### config.mk
export PLATFORM = asap7
export DESIGN_NAME = sync_fifo
export DESIGN_NICKNAME = d
export VERILOG_FILES = /design/src/rtl/sync_fifo.sv
export SDC_FILE = /design/constraint.sdc
export NUM_CORES = 1
export LEC_CHECK = 0
export BUFFER_PORTS_ARGS = -buffer_cell BUFx3_ASAP7_75t_R
export CAP_MARGIN = 20
export CORE_ASPECT_RATIO = 1.5
export CORE_MARGIN = 0.75
export CORE_UTILIZATION = 50
export CORNER = TC
export CTS_CLUSTER_DIAMETER = 8
export DETAILED_ROUTE_END_ITERATION = 8
export HOLD_SLACK_MARGIN = 6.0
export PLACE_DENSITY_LB_ADDON = 0.05
export SYNTH_ARGS = -nofsm -noshare
export SYNTH_HDL_FRONTEND = slang
export SYNTH_SLANG_ARGS = --single-unit
export TNS_END_PERCENT = 30
### constraint.sdc
# times in ps, capacitances in fF
create_clock -name sys_clk -period 640 [get_ports sys_clk]
set_input_delay 64 -clock sys_clk [delete_from_list [all_inputs] [get_ports sys_clk]]
set_output_delay 64 -clock sys_clk [all_outputs]
set_load 2 [all_outputs]
### src/rtl/sync_fifo.sv
// Single-clock circular-buffer FIFO with registered read data, occupancy and flags.
// Optional sticky overflow/underflow flags are enabled by defining SYNC_FIFO_ERR_FLAGS_EN.
module sync_fifo #(
   parameter int DATA_W    = 8,
   parameter int DEPTH     = 8,
   parameter int AF_THRESH = DEPTH - 2,
   parameter int AE_THRESH = 2
) (
   input  logic                       sys_clk,
   input  logic                       rst,
   input  logic                       tx_ready,
   input  logic [DATA_W-1:0]          tx_data,
   input  logic                       rx_ready,
   output logic [DATA_W-1:0]          rx_data,
   output logic                       rx_valid,
   output logic                       fifo_f,
   output logic                       fifo_e,
   output logic                       fifo_af,
   output logic                       fifo_ae,
   output logic [$clog2(DEPTH):0]     level,
   output logic                       ovf_err,
   output logic                       udf_err
);

   localparam int AW = $clog2(DEPTH);
   localparam int LW = AW + 1;
   localparam logic [AW-1:0] PTR_ONE = AW'(1);
   localparam logic [LW-1:0] LVL_ONE = LW'(1);

   logic [DATA_W-1:0] mem_r [DEPTH];
   logic [AW-1:0]     wr_ptr_r;
   logic [AW-1:0]     rd_ptr_r;
   logic [LW-1:0]     level_r;
   logic [LW-1:0]     level_nxt_s;
   logic [DATA_W-1:0] rx_data_r;
   logic              rx_valid_r;
   logic              full_r;
   logic              empty_r;
   logic              af_r;
   logic              ae_r;
   logic              wr_acc_s;
   logic              rd_acc_s;

   // Handshake: a read frees a slot in the same cycle, so a full FIFO still takes a write.
   always_comb begin
      rd_acc_s = rx_ready && !empty_r;
      wr_acc_s = tx_ready && (!full_r || rd_acc_s);
   end

   // Next occupancy; simultaneous read and write leaves it unchanged.
   always_comb begin
      level_nxt_s = level_r;
      case ({wr_acc_s, rd_acc_s})
         2'b10:   level_nxt_s = level_r + LVL_ONE;
         2'b01:   level_nxt_s = level_r - LVL_ONE;
         default: level_nxt_s = level_r;
      endcase
   end

   // Storage array; contents are not reset.
   always_ff @(posedge sys_clk) begin
      if (wr_acc_s && !rst) begin
         mem_r[wr_ptr_r] <= tx_data;
      end
   end

   // Pointers, read data, occupancy and flags registered from the next-state level.
   always_ff @(posedge sys_clk) begin
      if (rst) begin
         wr_ptr_r   <= {AW{1'b0}};
         rd_ptr_r   <= {AW{1'b0}};
         level_r    <= {LW{1'b0}};
         rx_data_r  <= {DATA_W{1'b0}};
         rx_valid_r <= 1'b0;
         full_r     <= 1'b0;
         empty_r    <= 1'b1;
         af_r       <= 1'b0;
         ae_r       <= 1'b1;
      end else begin
         if (wr_acc_s) begin
            wr_ptr_r <= wr_ptr_r + PTR_ONE;
         end
         if (rd_acc_s) begin
            rd_ptr_r  <= rd_ptr_r + PTR_ONE;
            rx_data_r <= mem_r[rd_ptr_r];
         end
         rx_valid_r <= rd_acc_s;
         level_r    <= level_nxt_s;
         full_r     <= (level_nxt_s == LW'(DEPTH));
         empty_r    <= (level_nxt_s == {LW{1'b0}});
         af_r       <= (level_nxt_s >= LW'(AF_THRESH));
         ae_r       <= (level_nxt_s <= LW'(AE_THRESH));
      end
   end

`ifdef SYNC_FIFO_ERR_FLAGS_EN
   logic ovf_err_r;
   logic udf_err_r;

   // Sticky error flags, cleared only by reset.
   always_ff @(posedge sys_clk) begin
      if (rst) begin
         ovf_err_r <= 1'b0;
         udf_err_r <= 1'b0;
      end else begin
         if (tx_ready && full_r && !rd_acc_s) begin
            ovf_err_r <= 1'b1;
         end
         if (rx_ready && empty_r) begin
            udf_err_r <= 1'b1;
         end
      end
   end

   assign ovf_err = ovf_err_r;
   assign udf_err = udf_err_r;
`else
   assign ovf_err = 1'b0;
   assign udf_err = 1'b0;
`endif

   assign rx_data  = rx_data_r;
   assign rx_valid = rx_valid_r;
   assign level    = level_r;
   assign fifo_f   = full_r;
   assign fifo_e   = empty_r;
   assign fifo_af  = af_r;
   assign fifo_ae  = ae_r;

endmodule

==> impl_metrics.toml, run 1 <==
[detailed_routing]
routed_wl_um = 1060
vias = 3689
vias_per_cell = 6.45
drt-initial-drc-count = 66
wl_per_cell_um = 1.85
ant_nets = 0
drc = 0
drtPass1Iterations = 2

[grt]
grt.total_usage_pct = 8.65
grt_pass1_vias = 3492
grt_max_degree = 50
grt_pass1_wl_um = 1700
grt-ovfl-total = 0

[setup_path]
endpoint_kind = "flop"
cp-start-kind = "flop"
worstSetupPathType = "flop to flop"
cp.arrival_ps = 421
worstPathMaxFanout = 14
required_ps = 701

[floorplan]
coreArea_um2 = 118
die_x_um = 10.5
start_util_pct = 51.1
io_pins = 31
die_y_um = 14.9
dieArea_um2 = 156
rows = 49

[synth]
yosysTopAreaCell = "DFFHQNx1"
syn_inst = 458
ys_warn_count = 1
synth_top_cell_area_share_pct = 42.1
syn_area_um2 = 60.2
yosysMostFrequentCell = "DFFHQNx1"
synth.distinct_cells = 35
synthTopCellsByCount = "DFFHQNx1, NAND2x1, INVx1, NOR2x1, AO21x1"
ys.flop_type = "DFFHQNx1"
synthTopCellsByArea = "DFFHQNx1, NAND2x1, NOR2x1, OA211x2, AO21x1"
seq_area_frac_synth_pct = 42.1
ys_ff_latch = 87
avgSynthCellArea_um2 = 0.132
synthArstFlopShare_pct = 0

[worst_hold_path]
hold_class = "primary input to flop"

[layout]
n_antenna_cell = 0
syn2layout_area_growth_pct = 5.93
final_layout_size_suffix_gt1_share_pct = 28.9
nets = 482
instances_no_fill = 572

[timing]
slew-limit-headroom_pct = 30.1
rsz0062_at_grt = "false"
finalWorstSetupSlack_ps = 280
drv_slew = 0
fin_tns_setup_ps = 0
period_needed_ps = 360
fmax_ghz = 2.78
tightest_slew_ps = 224
fin_crit_sh_pct = 56.2
skew_ps = 4.43
finalSetupViolCount = 0
hold_viol_final = 0

[run]
max_cap_viol_count = 0

[clock_network]
cts_sinks = 87
cts_tree = "done"
clockBufferDepth = 2
root_buffer = "BUFx4"
ctsResizeCount = 0
htreeDepth = 3
clkTransAtPathRegs_ps = 27
cts_buffers = 9
clk_latency_ps = 65
hold_buffers = 0
cts_setup_buffers = 0

[place]
port_buffers = 28
place_hpwl_um = 731
dp_slack_ps = 274
gp_congestion = 0.538
placed_cells = 556

[pwr]
ir_drop_v = 0.00198
power.leakage_nw = 55.8
powerDensity_nw_per_um2 = 7900

[status]
outcome = "complete, no violations"
## power breakdown
group | leakage, nW | switching, W | internal [W]
Clock | 3.05 | 0.0000561 | 0.0000651
Sequential | 19.3 | 0.0000296 | 0.000221
Combinational | 33.5 | 0.0000568 | 0.0000759
## worst max-delay path, cell delays in order, from the launching register on
cell	delay, ps
DFFHQNx1	66
NAND2x1	58
NOR2x1	48
FAx1	84
OA211x2	61
AOI211x1	18
AOI211x1	17
## final cells by class
type / instances / area (µm²)
Tap cell: 98 / 2.86
Inverter: 57 / 2.58
Multi-Input combinational cell: 283 / 28.1
Fill cell: 638 / 54.1
Sequential cell: 87 / 25.4
Clock inverter: 2 / 0.175
Timing Repair Buffer: 29 / 2.54
Clock buffer: 14 / 2.10
Tie cell: 2 / 0.0875
## final timing paths
kind	from	to	slack [ps]	cells past startpoint
max reg2reg	fifo_e	fifo_e	280	6
min	tx_data[4]	mem_r[5][4]	24	2
max	fifo_e	fifo_e	280	6
min reg2reg	mem_r[6][2]	mem_r[6][2]	65	2
## cell usage in the layout, fill, tap and decap left out, types with 4 or more instances in the layout
cell,n
AND3x1,8
AO21x1,37
INVx1,54
NAND2x1,62
AO21x2,7
OA21x2,25
NOR2x1,53
DFFHQNx1,86
BUFx3,29
OR5x1,4
XNOR2x2,4
AND2x2,10
AO22x1,8
OR4x1,8
BUFx4,9
OA211x2,34
OR3x1,6
## state kept, by name (all words and copies together), names as in the netlist, 3 cells and up
register,count
level,4
mem_r,64
rd_ptr_r,3
rx_data,8
wr_ptr_r,3
## metrics by stage
| step | power [W] | utilization, % | hold WS, ps | instance area, µm² |
|---|---|---|---|---|
| global route | 0.000520 | 54.1 | 20.5 | 63.8 |
| floorplan | 0.000369 | - | 63.7 | 60.3 |
| global placement | 0.000389 | 52.2 | 65.5 | 61.5 |
| detailed placement | 0.000390 | 52.2 | 65.3 | 61.5 |
| finish | 0.000504 | 54.1 | 23.6 | 63.8 |
| CTS | 0.000506 | 54.1 | 22.9 | 63.8 |
## layer usage
layer / wire, µm / track usage (%)
M3: 553 / 18.3
M4: 50 / 2.56
M2: 429 / 18.4
M7: 0 / 0
M6: 0 / 0
M5: 25 / 2.58
## logic make-up after synthesis
family	share of synthesized area, %
other	0.0726
AO/OA/AOI/OAI	21.1
XOR/XNOR	1.33
flip-flops	42.1
AND/OR/NAND/NOR	23.9
adder cells (fa/ha/maj)	0.339
buffers and inverters	11.2
No activity file was read; power rests on OpenSTA's default activity.
==> run 2, diff against run 1 <==
==> constraint.sdc (replaced) <==
# times in ps, capacitances in fF
create_clock -name sys_clk -period 316 [get_ports sys_clk]
set_input_delay 31.6 -clock sys_clk [delete_from_list [all_inputs] [get_ports sys_clk]]
set_output_delay 31.6 -clock sys_clk [all_outputs]
set_load 2 [all_outputs]
==> impl_metrics.toml, run 2 (synthesis gave the netlist of run 1 again) <==
[status]
outcome = "complete, no violations"

[layout]
largest_register = "mem_r"
largest_reg_flops = 64
final_common_cell = "DFFHQNx1"
final_cell_mix = "DFFHQNx1, NAND2x1, INVx1"
n_antenna_cell = 0
fin_util_pct = 55.6
final_layout_size_suffix_gt1_share_pct = 32.3
syn2layout_area_growth_pct = 8.74
nets = 506

[pwr]
power.leakage_nw = 58.3
ir_drop_v = 0.00472
switching_share_pct = 28.7
power_frac_comb_pct = 27.7
seqPwrFrac_pct = 50.1
p_switching_w = 0.000287
p_int_w = 0.000715
powerDensity_nw_per_um2 = 15300
p_clk_share_pct = 22.3

[run]
max_cap_viol_count = 0

[clock_network]
clockBufferDepth = 2
clk_latency_ps = 65
root_buffer = "BUFx4"
cts_buffers = 9
cts_sinks = 87
clkTransAtPathRegs_ps = 26
ctsResizeCount = 0
htreeDepth = 3
cts_tree = "done"

[timing]
fmax_ghz = 3.36
tightest_slew_ps = 150
period_needed_ps = 297
skew_ps = 4.59
finalSetupViolCount = 0
fin_crit_sh_pct = 94.1
rsz0062_at_grt = "false"
fin_tns_setup_ps = 0
hold_viol_final = 0
slew-limit-headroom_pct = 53.0
drv_slew = 0

[detailed_routing]
ant_nets = 0
vias = 3724
drc = 0
drt-m2-wl_um = 415
drt-initial-drc-count = 121
routed_wl_um = 1010
top_layer_used = "M5"
drtPass1Iterations = 3
vias_per_cell = 6.25
wl_m3_um = 526
wl_per_cell_um = 1.70
wl_m4_um = 50

[floorplan]
die_y_um = 14.9
start_util_pct = 51.1
dieArea_um2 = 156
io_pins = 31
coreArea_um2 = 118
rows = 49
die_x_um = 10.5

[place]
port_buffers = 28
place_hpwl_um = 700
gp_congestion = 0.559

[setup_path]
cp.arrival_ps = 350
cp-start-kind = "flop"
crit_chain = "NAND2x1 -> NOR2x1 -> FAx1 -> INVx1 -> OR3x1 -> OA21x2 -> XNOR2x2 -> AND4x2"
endpoint_kind = "flop"
reg2reg_setup_slack_ps = 19
worstPathMaxFanout = 5
cp_slowest_stage_delay_ps = 65
critPathSlowestCell = "DFFHQNx1"
cp_num_buf_inv = 1
worstSetupPathType = "flop to flop"
critPathTopFamily = "simple AND/OR/NAND/NOR gates"
required_ps = 369

[grt]
grt_max_degree = 65
grt_pass1_wl_um = 1630
grt.total_usage_pct = 8.22
grt_pass1_vias = 3438
grt-ovfl-total = 0

[worst_hold_path]
hold_class = "primary input to flop"
==> run 2: cell types whose count changed in the layout (fill, tap and decap cells not counted) <==
| cell | change |
|---|---|
| BUFx24 | -1 |
| BUFx4f | -1 |
| BUFx2 | +13 |
| INVx3 | +1 |
| BUFx6f | +1 |
| BUFx10 | +1 |
| BUFx3 | +10 |
==> run 2: cell type report <==
type                            instances  area, µm²
Fill cell                             701       52.4
Multi-Input combinational cell        283       28.1
Sequential cell                        87       25.4
Timing Repair Buffer                   53       4.51
Tap cell                               98       2.86
Inverter                               57       2.58
Clock buffer                           13       1.75
Clock inverter                          3      0.248
Tie cell                                2     0.0875
==> run 2: power by group through the flow <==
stage | registers, W | logic [W] | clock network [W]
after floorplan | 0.000511 | 0.000236 | 0
after global placement | 0.000517 | 0.000273 | 0
after detailed placement | 0.000517 | 0.000274 | 0
after CTS | 0.000502 | 0.000278 | 0.000226
after global routing | 0.000507 | 0.000292 | 0.000235
final | 0.000502 | 0.000277 | 0.000223
==> run 2: metal layers <==
layer,vias to the layer above,GRT usage [%]
M6,0,0
M5,0,2.35
M1,1569,-
M2,2022,18.2
M4,22,2.09
M7,-,0
M3,111,17.2
==> run 2: worst paths after layout <==
kind | startpoint | to | cells after the start
setup / recovery | fifo_e | fifo_f | 8
hold / removal | tx_data[3] | mem_r[5][3] | 3
setup reg to reg | fifo_e | fifo_f | 8
hold reg to reg | mem_r[7][0] | mem_r[7][0] | 2
==> run 2: worst register-to-register path: cells and delay by family, from the launching register on <==
kind / cells / stage delay [ps]
AOI/OAI and AO/OA: 1 / 20
xor gates and xnor gates: 1 / 31
DFF: 1 / 65
and+or+nand+nor: 4 / 120
buffers and inverters: 1 / 14
adders and majority gates: 1 / 35
==> run 2: through the flow <==
step / std cells / worst slack [ps] / hold WS [ps] / total power (W) / cell area [µm²]
final: 596 / 18.8 / 9.60 / 0.00100 / 65.5
after global routing: 596 / 6.08 / 6.69 / 0.00103 / 65.5
after CTS: 592 / 21.0 / 7.15 / 0.00101 / 65.2
after detailed placement: 567 / 19.7 / 63.8 / 0.000791 / 62.5
after global placement: 567 / 24.7 / 63.9 / 0.000790 / 62.5
after floorplan: 459 / 22.5 / 39.8 / 0.000747 / 60.3
==> run 2: what timing repair did <==
action,4_1_cts,5_1_grt
setup buffers,0,0
hold buffers,9,4
endpoints found under the hold margin,67,5
setup endpoints to repair,0,0
==> run 3, diff against run 2 <==
--- a/config.mk
+++ b/config.mk
@@ -7,9 +7,11 @@
 export LEC_CHECK = 0
 export BUFFER_PORTS_ARGS = -buffer_cell BUFx3_ASAP7_75t_R
 export CAP_MARGIN = 20
+export CELL_PAD_IN_SITES_DETAIL_PLACEMENT = 1
+export CELL_PAD_IN_SITES_GLOBAL_PLACEMENT = 2
 export CORE_ASPECT_RATIO = 1.5
 export CORE_MARGIN = 0.75
-export CORE_UTILIZATION = 50
+export CORE_UTILIZATION = 36
 export CORNER = TC
 export CTS_CLUSTER_DIAMETER = 8
 export DETAILED_ROUTE_END_ITERATION = 8
==> impl_metrics.toml, run 3 (synthesis gave the netlist of run 1 again) <==
[layout]
n_antenna_cell = 0
seq_area_um2 = 25.4
syn2layout_area_growth_pct = 10.8
final_layout_size_suffix_gt1_share_pct = 33.1
nets = 512
largest_reg_flops = 64
multi_input_area_um2 = 28.1
final_common_cell = "DFFHQNx1"
fillCellCount = 1046
largest_register = "mem_r"
final_cell_mix = "DFFHQNx1, NAND2x1, INVx1"

[pwr]
fin_total_pwr_w = 0.00103
power.leakage_nw = 59.6
ir_drop_v = 0.00674
p_clk_share_pct = 23.6
seqPwrFrac_pct = 48.7
powerDensity_nw_per_um2 = 15500
switching_share_pct = 28.5
p_switching_w = 0.000294
power_frac_comb_pct = 27.7
p_int_w = 0.000737

[timing]
slew-limit-headroom_pct = 70.9
fmax_ghz = 3.39
fin_crit_sh_pct = 93.4
skew_ps = 5.05
hold_viol_final = 0
finalSetupViolCount = 0
fin_tns_setup_ps = 0
rsz0062_at_grt = "false"
drv_slew = 0
period_needed_ps = 295
tightest_slew_ps = 93.0

[grt]
grt.total_usage_pct = 7.34
grt_pass1_vias = 3739
grt-ovfl-total = 0
grt_pass1_wl_um = 1910
grt_max_degree = 39

[detailed_routing]
drt-m2-wl_um = 483
drt-initial-drc-count = 95
routed_wl_um = 1210
wl_m4_um = 33
drtPass1Iterations = 2
drc = 0
wl_m3_um = 662
wl_per_cell_um = 1.95
vias_per_cell = 6.05
vias = 3752
ant_nets = 0

[status]
outcome = "complete, no violations"

[place]
port_buffers = 28
gp_congestion = 0.536
place_hpwl_um = 843

[setup_path]
reg2reg_depth = 8
timing.rr.start = "fifo_e"
endpoint = "fifo_f"
worstPathMaxFanout = 5
crit_chain = "NAND2x1 -> NOR2x1 -> FAx1 -> INVx1 -> OR3x1 -> OA21x2 -> XNOR2x2 -> AND4x2"
cp_slowest_stage_delay_ps = 67
endpoint_kind = "flop"
required_ps = 371
critPathSlowestCell = "DFFHQNx1"
rr_endpoint = "fifo_f"
reg2reg_setup_slack_ps = 21
worstSetupPathType = "flop to flop"
crit_start = "fifo_e"
cp.arrival_ps = 350
cp-start-kind = "flop"

[floorplan]
coreArea_um2 = 165
dieArea_um2 = 209
die_x_um = 12.1
start_util_pct = 36.5
die_y_um = 17.3
io_pins = 31
rows = 58

[clock_network]
clockBufferDepth = 2
cts_buffers = 9
htreeDepth = 3
clk_latency_ps = 66
cts_tree = "done"
cts_sinks = 87
clkTransAtPathRegs_ps = 27
root_buffer = "BUFx4"

[run]
max_cap_viol_count = 0

[worst_hold_path]
hold_class = "primary input to flop"
-- run 3: cell count changes in the layout (fill, tap and decap cells not counted) --
cell / delta
BUFx4f: -1
INVx3: -1
BUFx2: +2
BUFx10: +2
BUFx3: +4
-- run 3: through the flow --
stage | instance area, µm² | util [%] | setup slack, ps | cells | hold slack, ps
2_1_floorplan | 60.3 | - | 22.5 | 459 | 39.8
3_3_place_gp | 63.4 | 38.5 | 22.7 | 589 | 64.9
3_5_place_dp | 63.4 | 38.5 | 19.6 | 589 | 65.2
4_1_cts | 66.4 | 40.3 | 19.9 | 616 | 6.14
5_1_grt | 66.7 | 40.5 | 8.79 | 620 | 6.61
6_report | 66.7 | 40.5 | 20.7 | 620 | 9.38
-- run 3: worst min-delay path by stage --
stage,start,endpoint,slack (ps),cells past startpoint
after detailed placement,tx_data[3],mem_r[3][3],65,2
after CTS,tx_data[1],mem_r[2][1],6,3
after floorplan,tx_data[6],mem_r[3][6],40,1
after global placement,tx_data[3],mem_r[3][3],65,2
final,tx_data[5],mem_r[5][5],9,3
after global routing,tx_data[5],mem_r[5][5],7,3
-- run 3: power by group through the flow --
stage	clock (W)	sequential [W]	combinational (W)
2_1_floorplan	0	0.000511	0.000236
3_3_place_gp	0	0.000516	0.000284
3_5_place_dp	0	0.000517	0.000285
4_1_cts	0.000249	0.000502	0.000289
5_1_grt	0.000258	0.000507	0.000304
6_report	0.000243	0.000502	0.000286
-- run 3: routing by layer --
| metal | vias up | track usage [%] | share of wire, % |
|---|---|---|---|
| M1 | 1581 | - | - |
| M3 | 71 | 16.5 | 55 |
| M6 | 0 | 0 | 0 |
| M4 | 32 | 1.75 | 2.7 |
| M2 | 2068 | 14.7 | 40 |
| M7 | - | 0 | 0 |
| M5 | 0 | 2.39 | 2.5 |
-- run 3: layout make-up --
cell class | instances | share of cell area, %
clock inverters | 2 | 0.262
repair buffers | 59 | 7.49
tie cells | 2 | 0.131
inverters | 57 | 3.87
flip-flops and latches | 87 | 38.0
well taps | 116 | 5.07
clock buffers | 14 | 3.06
multi-input cells | 283 | 42.1
-- run 3: repair_timing --
action / 4_1_cts / 5_1_grt
setup buffers: 0 / 0
hold buffers: 11 / 4
gates resized for setup: 0 / 0
hold endpoints to repair: 67 / 13
-- run 3: worst max-delay path: cells and delay by family (launching register included) --
family | cells | cell delay [ps]
compound gates | 1 | 20
xor+xnor | 1 | 31
fa+ha+maj | 1 | 34
buf+inv | 1 | 13
flops | 1 | 67
simple gates | 4 | 118
